`src/rtl/delta_sched_pkg.sv`:
```
// delta_sched_pkg
// Shared types and constants for the delta-period scheduler:
//   state_e       - scheduler FSM states (IDLE, RUN)
//   DEF_NUM_REQ   - default number of requesters
//   DEF_REP_W     - default repetition-count width
//   sat_len()     - effective period length, max(len, 1)
package delta_sched_pkg;

  typedef enum logic {
    IDLE = 1'b0,
    RUN  = 1'b1
  } state_e;

  localparam int DEF_NUM_REQ = 4;
  localparam int DEF_REP_W   = 8;

  // A zero-length period is meaningless for the counter, so it is run as one cycle.
  function automatic logic [31:0] sat_len(input logic [31:0] len);
    return (len == 32'd0) ? 32'd1 : len;
  endfunction

endpackage

```
`src/rtl/delta_rr_arbiter.sv`:
```
// delta_rr_arbiter
// Combinational round-robin arbiter. The search starts one position after
// the previous winner and wraps, so every requester is served in turn.
// Ports:
//   req        in  NUM_REQ  request vector
//   last_grant in  IDX_W    index of the previous winner
//   winner     out NUM_REQ  one-hot winner, zero when no request is present
module delta_rr_arbiter #(
  parameter int NUM_REQ = 4,
  parameter int IDX_W   = $clog2(NUM_REQ)
) (
  input  logic [NUM_REQ-1:0] req,
  input  logic [IDX_W-1:0]   last_grant,
  output logic [NUM_REQ-1:0] winner
);

  always_comb begin
    logic             found;
    logic [IDX_W-1:0] sel;
    // NOTE: every combinational output gets a default before any condition so no latch is inferred.
    winner = '0;
    found  = 1'b0;
    sel    = '0;
    for (int i = 1; i <= NUM_REQ; i++) begin
      sel = IDX_W'((int'(last_grant) + i) % NUM_REQ);
      if (!found && req[sel]) begin
        winner[sel] = 1'b1;
        found       = 1'b1;
      end
    end
  end

endmodule

```
`src/rtl/delta_sched.sv`:
```
// delta_sched
// Round-robin scheduler sharing one delta-simulation period counter among
// NUM_REQ requesters. The granted owner gets reps periods of L = max(len,1)
// cycles each; tick marks the last cycle of every period, last_tick/done the
// last cycle of the run. Dropping req mid-run aborts the run.
// Ports:
//   clock      in  1               rising-edge clock
//   reset      in  1               asynchronous reset, active low
//   req        in  NUM_REQ         request levels
//   req_len    in  NUM_REQ*LEN_W   period length per requester
//   req_reps   in  NUM_REQ*REP_W   period count per requester
//   grant      out NUM_REQ         registered one-hot owner
//   tick       out 1               last cycle of each period
//   last_tick  out 1               last cycle of the final period
//   done       out NUM_REQ         completion pulse to the owner
//   aborted    out 1               owner dropped req during RUN
//   busy       out 1               registered, high in RUN

// Normally supplied by sys_defs.svh; fallback keeps the block standalone.
`ifndef DELTA_SIM_LEN
`define DELTA_SIM_LEN 8
`endif

module delta_sched
  import delta_sched_pkg::*;
#(
  parameter int NUM_REQ = DEF_NUM_REQ,
  parameter int LEN_W   = `DELTA_SIM_LEN,
  parameter int REP_W   = DEF_REP_W
) (
  input  logic                     clock,
  input  logic                     reset,
  input  logic [NUM_REQ-1:0]       req,
  input  logic [NUM_REQ*LEN_W-1:0] req_len,
  input  logic [NUM_REQ*REP_W-1:0] req_reps,
  output logic [NUM_REQ-1:0]       grant,
  output logic                     tick,
  output logic                     last_tick,
  output logic [NUM_REQ-1:0]       done,
  output logic                     aborted,
  output logic                     busy
);

  localparam int IDX_W = $clog2(NUM_REQ);

  state_e             state_q, state_d;
  logic [IDX_W-1:0]   last_grant_q, last_grant_d;
  logic [NUM_REQ-1:0] grant_q, grant_d;
  logic               busy_q, busy_d;
  logic [LEN_W-1:0]   len_q, len_d;
  logic [REP_W-1:0]   reps_q, reps_d;
  logic [LEN_W-1:0]   pc_q, pc_d;
  logic [REP_W-1:0]   rc_q, rc_d;

  logic [NUM_REQ-1:0] winner;
  logic [IDX_W-1:0]   win_idx;
  logic [LEN_W-1:0]   win_len;
  logic [REP_W-1:0]   win_reps;
  logic               owner_req;
  logic               period_end;
  logic               run_last;

  delta_rr_arbiter #(
    .NUM_REQ (NUM_REQ),
    .IDX_W   (IDX_W)
  ) u_arb (
    .req        (req),
    .last_grant (last_grant_q),
    .winner     (winner)
  );

  always_comb begin
    win_idx = '0;
    for (int i = 0; i < NUM_REQ; i++) begin
      if (winner[i]) win_idx = IDX_W'(i);
    end
  end

  assign win_len  = LEN_W'(sat_len(32'(req_len[win_idx*LEN_W +: LEN_W])));
  assign win_reps = req_reps[win_idx*REP_W +: REP_W];

  // last_grant_q doubles as the owner index while in RUN.
  assign owner_req  = req[last_grant_q];
  assign period_end = (pc_q == '0);
  assign run_last   = period_end && (rc_q == reps_q - REP_W'(1));

  // State register
  always_ff @(posedge clock or negedge reset) begin
    if (!reset) begin
      state_q      <= IDLE;
      last_grant_q <= IDX_W'(NUM_REQ - 1);
      grant_q      <= '0;
      busy_q       <= 1'b0;
      len_q        <= '0;
      reps_q       <= '0;
      pc_q         <= '0;
      rc_q         <= '0;
    end else begin
      // NOTE: sequential state uses non-blocking assignments so every flop samples pre-edge values.
      state_q      <= state_d;
      last_grant_q <= last_grant_d;
      grant_q      <= grant_d;
      busy_q       <= busy_d;
      len_q        <= len_d;
      reps_q       <= reps_d;
      pc_q         <= pc_d;
      rc_q         <= rc_d;
    end
  end

  // Next-state logic
  always_comb begin
    state_d      = state_q;
    last_grant_d = last_grant_q;
    grant_d      = grant_q;
    busy_d       = busy_q;
    len_d        = len_q;
    reps_d       = reps_q;
    pc_d         = pc_q;
    rc_d         = rc_q;
    case (state_q)
      IDLE: begin
        if (|req) begin
          last_grant_d = win_idx;
          // A zero-repetition request completes in the arbitration cycle.
          if (win_reps != '0) begin
            state_d = RUN;
            grant_d = winner;
            busy_d  = 1'b1;
            len_d   = win_len;
            reps_d  = win_reps;
            pc_d    = win_len - LEN_W'(1);
            rc_d    = '0;
          end
        end
      end
      RUN: begin
        if (!owner_req || run_last) begin
          state_d = IDLE;
          grant_d = '0;
          busy_d  = 1'b0;
          pc_d    = '0;
          rc_d    = '0;
        end else if (period_end) begin
          pc_d = len_q - LEN_W'(1);
          rc_d = rc_q + REP_W'(1);
        end else begin
          pc_d = pc_q - LEN_W'(1);
        end
      end
      default: state_d = IDLE;
    endcase
  end

  // Output logic
  always_comb begin
    tick      = 1'b0;
    last_tick = 1'b0;
    done      = '0;
    aborted   = 1'b0;
    if (state_q == RUN) begin
      // Abort wins over a coinciding period end.
      if (!owner_req) begin
        aborted = 1'b1;
      end else if (period_end) begin
        tick = 1'b1;
        if (run_last) begin
          last_tick = 1'b1;
          done      = grant_q;
        end
      end
    end else if (reset && (|req) && (win_reps == '0)) begin
      done = winner;
    end
  end

  assign grant = grant_q;
  assign busy  = busy_q;

endmodule

```
`config.mk`:
```
export PLATFORM = asap7
export DESIGN_NAME = delta_sched
export DESIGN_NICKNAME = d
export VERILOG_FILES = /design/src/rtl/delta_sched_pkg.sv /design/src/rtl/delta_rr_arbiter.sv /design/src/rtl/delta_sched.sv
export SDC_FILE = /design/constraint.sdc
export NUM_CORES = 1
export LEC_CHECK = 0
export ABC_AREA = 1
export BUFFER_PORTS_ARGS = -buffer_cell BUFx2_ASAP7_75t_R
export CAP_MARGIN = 20
export CORE_MARGIN = 1.5
export CORE_UTILIZATION = 45
export CORNER = BC
export DETAILED_ROUTE_END_ITERATION = 10
export GPL_ROUTABILITY_DRIVEN = 0
export PLACE_DENSITY = 0.68
export SLEW_MARGIN = 0
export SYNTH_ARGS = -nofsm -noshare
export SYNTH_HDL_FRONTEND = slang
export SYNTH_SLANG_ARGS = --single-unit
```
`constraint.sdc`:
```
# times in ps, capacitances in fF
create_clock -name clock -period 450 [get_ports clock]
set_input_delay 22.5 -clock clock [delete_from_list [all_inputs] [get_ports clock]]
set_output_delay 22.5 -clock clock [all_outputs]
set_load 10 [all_outputs]
```
==> impl_metrics.sql, run 1 <==
INSERT INTO impl_metrics (metric_group, metric, value, unit) VALUES
('clocking', 'clock_sinks', '40', ''),
('drt', 'drt_first_iter_violations', '56', ''),
('drt', 'wl_m2', '525', 'um'),
('clocking', 'cts_root_buffer', 'BUFx4', ''),
('placement', 'dp_hpwl', '1060', 'um'),
('drt', 'vias', '4617', ''),
('hold_path', 'classification_of_the_worst_slack_hold_path', 'in2async', ''),
('clocking', 'hold_buffers', '0', ''),
('sta', 'final.hold.worst_slack', '-2.99', 'ps'),
('critical_path', 'worst_setup_path_end_kind', 'primary output', ''),
('logic_synthesis', 'combinational_family_with_the_most_area_after_synthesis', 'simple AND/OR/NAND/NOR gates', ''),
('logic_synthesis', 'ys_types', '34', ''),
('sta', 'worst_slew_pin_slew', '164', 'ps'),
('die', 'vertical_extent_of_the_die', '14.6', 'um'),
('critical_path', 'critPathArrivalTime', '415', 'ps'),
('finish', 'final-seq-area', '15.2', 'um^2'),
('drt', 'route.antenna.remaining_nets', '0', ''),
('finish', 'layout_area_growth_over_synthesis', '21.0', '%'),
('clocking', 'cts_htree_levels', '2', ''),
('clocking', 'tritoncts', 'built', ''),
('finish', 'mostFrequentLayoutCells', 'BUFx2 (78), NOR2x1 (60), NAND2x1 (56), OAI21x1 (56), INVx1 (48)', ''),
('finish', 'fillerInstances', '681', ''),
('drt', 'm4WireLength', '143', 'um'),
('logic_synthesis', 'post_synth_xor_area_fraction', '5.28', '%'),
('logic_synthesis', 'yosysWarningCount', '1', ''),
('finish', 'diodes', '0', ''),
('die', 'core-area', '132', 'um^2'),
('drt', 'post_drt_wl_per_cell', '1.82', 'um'),
('sta', 'max_freq', '2.29', 'GHz'),
('die', 'io-pin-count', '82', ''),
('drt', 'drc_errors', '0', ''),
('status', 'violations', 'hold timing', ''),
('clocking', 'max-clock-path-buffers', '2', ''),
('run', 'max_cap_viol_count', '0', ''),
('grt', 'wire_length_of_the_first_global_routing_pass', '2110', 'um'),
('grt', 'grt_max_degree', '42', ''),
('drt', 'via_per_inst', '6.42', ''),
('drt', 'wl_m3', '609', 'um'),
('status', 'status', 'finished, violations left', ''),
('drt', 'pre_antenna_drt_iters', '2', ''),
('finish', 'area_of_combinational_cells_with_multiple_inputs', '41.9', 'um^2'),
('logic_synthesis', 'synth_seq_cells', '40', ''),
('sta', 'finalSetupViolations', '0', ''),
('finish', 'design_area', '73.8', 'um^2'),
('placement', 'port_buffers', '81', ''),
('critical_path', 'critical_path_class', 'reg2out', ''),
('critical_path', 'required', '428', 'ps'),
('finish', 'final_layout_size_suffix_gt1_share', '34.5', '%'),
('grt', 'grt_pass1_vias', '4402', ''),
('clocking', 'clk_latency', '42', 'ps'),
('sta', 'maxSlewViolCount', '0', ''),
('logic_synthesis', 'synth.yosys.seq_area_share', '24.9', '%'),
('logic_synthesis', 'syn-mean-instance-area', '0.123', 'um^2'),
('critical_path', 'critical_path.max_fanout', '15', ''),
('sta', 'final_min_period_over_clock_period', '97.1', '%'),
('sta', 'max_slew_margin', '48.7', '%'),
('logic_synthesis', 'synth_compound_gate_area_share', '27.3', '%'),
('sta', 'clock-skew-final', '2.21', 'ps'),
('die', 'num_rows', '42', ''),
('critical_path', 'cp-start-kind', 'flop', ''),
('die', 'initial_core_util', '46.3', '%'),
('placement', 'dpl_cell_area', '69.8', 'um^2'),
('drt', 'wirelength_routed', '1310', 'um'),
('sta', 'period_needed', '437', 'ps'),
('logic_synthesis', 'synth_area', '61.0', 'um^2'),
('clocking', 'clkTransAtPathRegs', '17', 'ps'),
('logic_synthesis', 'post_synth_inst_count', '494', ''),
('sta', 'rsz_0062_raised_after_global_routing', 'yes', ''),
('die', 'die_width', '14.6', 'um'),
('grt', 'grt.total_usage', '7.54', '%'),
('clocking', 'num_cts_buffers', '5', ''),
('finish', 'most_frequent_standard_cell_in_the_layout_excluding_fill_and_tap_cells', 'BUFx2', ''),
('grt', 'grt_overflow_total', '0', ''),
('finish', 'design.final.nets', '705', ''),
('logic_synthesis', 'synthAdderAreaFrac', '0', '%'),
('logic_synthesis', 'yosys.area_share.simple', '35.2', '%'),
('die', 'design.die.area', '214', 'um^2'),
('sta', 'report.final.hold_viol_count', '1', '');
[sequential cells by signal, summed over array words and instances (netlist names)]
name,count
state_q,1
pc_q,8
rc_q,8
last_grant_q,2
reps_q,8
grant,4
len_q,8
busy,1
[cells in the mapped netlist, drive strengths merged]
master / instances / area, um^2
TIEHI: 1 / 0.0437
OA22: 1 / 0.146
AND5: 2 / 0.233
OAI21: 56 / 6.53
AOI221: 1 / 0.204
BUF: 20 / 2.14
AND3: 17 / 1.49
OA21: 13 / 1.33
AOI22: 3 / 0.437
AO21: 25 / 2.19
NAND3: 12 / 2.19
AND2: 36 / 3.15
NAND2: 62 / 5.83
NOR2: 72 / 6.94
NOR3: 6 / 0.962
OAI22: 4 / 0.583
AND4: 2 / 0.204
XNOR2: 4 / 0.642
AOI21: 45 / 5.25
INV: 51 / 2.29
DFFASRHQN: 40 / 15.2
XOR2: 16 / 2.58
OR4: 2 / 0.204
OR2: 3 / 0.262
[final cells by class]
type	instances	share of cell area (%)
flip-flops and latches	40	20.5
inverters	51	3.12
repair buffers	113	12.8
multi-input cells	384	56.8
tie cells	40	2.37
well taps	84	3.32
clock buffers	7	1.11
[cells by family after synthesis]
logic type | after synthesis
other | 1
flip-flops | 40
AO/OA/AOI/OAI | 148
buffers and inverters | 71
XOR/XNOR | 20
AND/OR/NAND/NOR | 214
[critical path, stage by stage, from the launching register on]
cell	delay [ps]
DFFASRHQNx1	44
BUFx6f	20
XOR2x1	24
OAI21x1	16
NAND2x2	17
NOR2x2	22
NAND3x1	25
INVx1	15
NOR2x2	14
BUFx3	16
NAND2x2	11
BUFx3	16
NAND2x1	8
AOI21x1	9
AOI21x1	12
AND2x2	18
NAND2x2	8
NOR2x1	15
NAND3x2	15
OAI21x1	17
BUFx6f	19
[metal layers]
| metal | part of all wire [%] | track usage, % | up-vias |
|---|---|---|---|
| M7 | 0 | 0 | - |
| M6 | 0 | 0 | 0 |
| M5 | 2.6 | 1.85 | 0 |
| M4 | 11 | 3.09 | 37 |
| M3 | 46 | 14.3 | 256 |
| M2 | 40 | 17.6 | 2470 |
| M1 | - | - | 1854 |
[path summary, 6_finish.rpt]
check / startpoint / to / slack, ps / depth (start not counted)
min: reset / pc_q[6]$_DFFE_PN0P_ / -3 / 1
max in group asynchronous: reset / last_grant_q[1]$_DFFE_PN1P_ / 381 / 1
max: last_grant_q[0]$_DFFE_PN1P_ / done[0] / 13 / 20
max reg2reg: last_grant_q[0]$_DFFE_PN1P_ / reps_q[1]$_DFFE_PN0P_ / 18 / 23
min in group clock: req_reps[3] / reps_q[3]$_DFFE_PN0P_ / 18 / 6
min reg2reg: grant[0]$_DFFE_PN0P_ / grant[0]$_DFFE_PN0P_ / 39 / 1
[what timing repair did]
item	4_1_cts	5_1_grt
endpoints found under the setup margin	4	11
endpoints found under the hold margin	0	0
gates cloned	1	1
setup buffers	6	16
gates resized for setup	13	11
pin swaps	5	11
[metrics by stage]
step	util [%]	instances	setup TNS (ps)	setup WS (ps)
finish	56.1	719	0	13.0
global route	56.1	719	-9.26	-3.22
CTS	54.6	702	0	0.775
detailed placement	53.0	688	0	11.4
global placement	53.0	688	0	22.0
floorplan	-	533	0	65.8
Power of run 1 is not shown: default switching activity piles up to over one toggle a cycle in this logic, so the estimate is an artifact.
==> run 2: changes to the inputs <==
--- a/config.mk
+++ b/config.mk
@@ -5,7 +5,6 @@
 export SDC_FILE = /design/constraint.sdc
 export NUM_CORES = 1
 export LEC_CHECK = 0
-export ABC_AREA = 1
 export BUFFER_PORTS_ARGS = -buffer_cell BUFx2_ASAP7_75t_R
 export CAP_MARGIN = 20
 export CORE_MARGIN = 1.5
@@ -13,7 +12,8 @@
 export CORNER = BC
 export DETAILED_ROUTE_END_ITERATION = 10
 export GPL_ROUTABILITY_DRIVEN = 0
-export PLACE_DENSITY = 0.68
+export PLACE_DENSITY = 0.69
+export SETUP_SLACK_MARGIN = 15.0
 export SLEW_MARGIN = 0
 export SYNTH_ARGS = -nofsm -noshare
 export SYNTH_HDL_FRONTEND = slang
==> impl_metrics.sql, run 2 <==
INSERT INTO impl_metrics (metric_group, metric, value, unit) VALUES
('status', 'status', 'finished clean', ''),
('drt', 'route.antenna.remaining_nets', '0', ''),
('clocking', 'clock_sinks', '40', ''),
('sta', 'clock-skew-final', '4.33', 'ps'),
('logic_synthesis', 'yosysWarningCount', '1', ''),
('logic_synthesis', 'dominantRegCellSynth', 'DFFASRHQNx1', ''),
('drt', 'vias', '4096', ''),
('clocking', 'cts_root_buffer', 'BUFx2', ''),
('sta', 'report.final.hold_viol_count', '0', ''),
('power', 'p_seq_share', '26.0', '%'),
('clocking', 'clk_latency', '41', 'ps'),
('sta', 'max_slew_margin', '58.1', '%'),
('finish', 'mostFrequentLayoutCells', 'BUFx2 (86), AO21x1 (40), DFFASRHQNx1 (40), TIEHIx1 (40), OA21x2 (38)', ''),
('power', 'power_frac_comb', '68.0', '%'),
('logic_synthesis', 'ys_types', '45', ''),
('finish', 'most_frequent_standard_cell_in_the_layout_excluding_fill_and_tap_cells', 'BUFx2', ''),
('power', 'static-leakage-power', '31.5', 'nW'),
('clocking', 'clkTransAtPathRegs', '28', 'ps'),
('critical_path', 'cp-start-kind', 'flop', ''),
('sta', 'maxSlewViolCount', '0', ''),
('sta', 'finalSetupViolations', '0', ''),
('sta', 'rsz_0062_raised_after_global_routing', 'no', ''),
('drt', 'via_per_inst', '7.14', ''),
('die', 'die_width', '13.6', 'um'),
('die', 'vertical_extent_of_the_die', '13.6', 'um'),
('critical_path', 'required', '428', 'ps'),
('logic_synthesis', 'synthDominantCellAreaShare', '30.2', '%'),
('logic_synthesis', 'post_synth_most_frequent_cells', 'AO21x1 (40), DFFASRHQNx1 (40), OA21x2 (38)', ''),
('power', 'intPower', '0.577', 'mW'),
('power', 'ir_drop', '5.80', 'mV'),
('die', 'num_rows', '38', ''),
('clocking', 'num_cts_buffers', '5', ''),
('logic_synthesis', 'post_synth_inst_count', '385', ''),
('sta', 'worst_slew_pin_slew', '134', 'ps'),
('logic_synthesis', 'synth_seq_cells', '40', ''),
('drt', 'pre_antenna_drt_iters', '4', ''),
('drt', 'drt_first_iter_violations', '94', ''),
('power', 'switching_share', '44.6', '%'),
('clocking', 'cts_htree_levels', '2', ''),
('die', 'core-area', '108', 'um^2'),
('logic_synthesis', 'synth.area.top_cells', 'DFFASRHQNx1 (30%), OA21x2 (7.7%), AO21x1 (7.0%), AND3x1 (5.6%), NAND2x1 (5.2%)', ''),
('grt', 'grt_max_degree', '42', ''),
('finish', 'design.final.nets', '568', ''),
('drt', 'post_drt_wl_per_cell', '2.07', 'um'),
('critical_path', 'worst_setup_path_end_kind', 'primary output', ''),
('sta', 'tns', '0', 'ps'),
('power', 'clock_power_share', '6.1', '%'),
('finish', 'diodes', '0', ''),
('critical_path', 'critical_path_class', 'reg2out', ''),
('logic_synthesis', 'synth.yosys.seq_area_share', '30.2', '%'),
('placement', 'port_buffers', '81', ''),
('drt', 'wirelength_routed', '1190', 'um'),
('power', 'power.total', '1.04', 'mW'),
('sta', 'final_min_period_over_clock_period', '93.0', '%'),
('logic_synthesis', 'synth_area', '50.2', 'um^2'),
('die', 'io-pin-count', '82', ''),
('power', 'power-per-cell-area', '17600', 'mW/mm^2'),
('grt', 'grt.total_usage', '7.86', '%'),
('logic_synthesis', 'syn-mean-instance-area', '0.130', 'um^2'),
('critical_path', 'critPathArrivalTime', '396', 'ps'),
('sta', 'final.hold.worst_slack', '2.09', 'ps'),
('sta', 'period_needed', '418', 'ps'),
('die', 'design.die.area', '184', 'um^2'),
('grt', 'grt_pass1_vias', '3714', ''),
('grt', 'wire_length_of_the_first_global_routing_pass', '1880', 'um'),
('grt', 'grt_overflow_total', '0', ''),
('hold_path', 'classification_of_the_worst_slack_hold_path', 'in2async', ''),
('clocking', 'tritoncts', 'built', ''),
('drt', 'drc_errors', '0', ''),
('logic_synthesis', 'yosysTopAreaCell', 'DFFASRHQNx1', ''),
('logic_synthesis', 'async_reset_ff_share', '100', '%'),
('finish', 'final_layout_size_suffix_gt1_share', '43.0', '%'),
('run', 'max_cap_viol_count', '0', ''),
('critical_path', 'critical_path.max_fanout', '18', ''),
('finish', 'layout_area_growth_over_synthesis', '17.9', '%'),
('sta', 'max_freq', '2.39', 'GHz'),
('power', 'net-switching-power', '0.464', 'mW'),
('clocking', 'max-clock-path-buffers', '2', ''),
('die', 'initial_core_util', '46.5', '%'),
('clocking', 'hold_buffers', '0', ''),
('placement', 'dp_hpwl', '964', 'um');
## run 2: cell count changes after synthesis, sizes merged, moves of 15 or more
cell	before	now
OA21	13	38
AOI21	45	7
NAND2	62	32
OAI21	56	10
AND2	36	15
AND3	17	32
NOR2	72	20
INV	51	30
AO21	25	42
## run 2: stage by stage
step / std cells / util, % / cell area, um^2 / worst slack (ps)
after global placement: 563 / 53.9 / 58.2 / 80.3
after detailed placement: 563 / 53.9 / 58.2 / 75.0
after CTS: 570 / 54.4 / 58.7 / 24.3
final: 574 / 54.8 / 59.2 / 31.6
after global routing: 574 / 54.8 / 59.2 / 19.4
after floorplan: 424 / - / 51.9 / 128
## run 2: path summary, 6_finish.rpt
check                                              endpoint  depth (start not counted)                        start  slack (ps)
worst max-delay path                                done[0]                         12  last_grant_q[0]$_DFFE_PN1P_          32
worst min register to register         len_q[2]$_DFFE_PN0P_                          1         len_q[2]$_DFFE_PN0P_          45
worst min-delay path                    pc_q[2]$_DFFE_PN0P_                          1                        reset           2
max in group asynchronous       last_grant_q[0]$_DFFE_PN1P_                          1                        reset         392
min in group clock                    reps_q[0]$_DFFE_PN0P_                          3                  req_reps[8]          12
worst max register to register         len_q[4]$_DFFE_PN0P_                         10  last_grant_q[0]$_DFFE_PN1P_          77
## run 2: power groups by stage
stage | Clock, mW | Combinational [mW] | Sequential (mW)
6_report | 0.0631 | 0.707 | 0.270
2_1_floorplan | 0 | 0.658 | 0.256
3_5_place_dp | 0 | 0.685 | 0.281
5_1_grt | 0.0679 | 0.737 | 0.275
3_3_place_gp | 0 | 0.680 | 0.280
4_1_cts | 0.0638 | 0.686 | 0.277
## run 2: routing by layer
metal  up-vias  wire (um)  global-route usage (%)
M3         276        547                    14.9
M6           0          0                       0
M1        1577          -                       -
M2        2213        458                    17.8
M5           0         33                    2.15
M7           -          0                       0
M4          30        148                    3.76
## run 2: what timing repair did
item / 4_1_cts / 5_1_grt
resized for setup: 0 / 0
endpoints found under the setup margin: 0 / 4
setup buffers: 0 / 4
## run 2: cell type report
class	count	area, um^2
tie cells	40	1.75
clock buffers	5	0.365
clock inverters	2	0.146
fillers	601	48.8
well taps	76	2.22
multi-input cells	294	31.7
flip-flops and latches	40	15.2
inverters	30	1.33
repair buffers	87	6.55
## run 2: worst max-delay path, stage by stage, from the launching register on
cell         delay [ps]
DFFASRHQNx1          56
BUFx3                27
AO21x1               19
AO21x1               14
AO21x1               48
OA221x2              36
AO21x1               18
OR4x2                38
NOR2x2               15
AND3x1               26
INVx1                 9
OAI22x1              11
BUFx2                28
## run 2: logic make-up after synthesis
logic type / Yosys count / synth area share, %
buffers and inverters: 50 / 6.65
and+or+nand+nor: 134 / 24.8
xor gates and xnor gates: 21 / 6.76
other: 1 / 0.0871
AOI/OAI and AO/OA: 139 / 31.5
DFF: 40 / 30.2
Note: power is estimated with default switching activity, not from simulation.
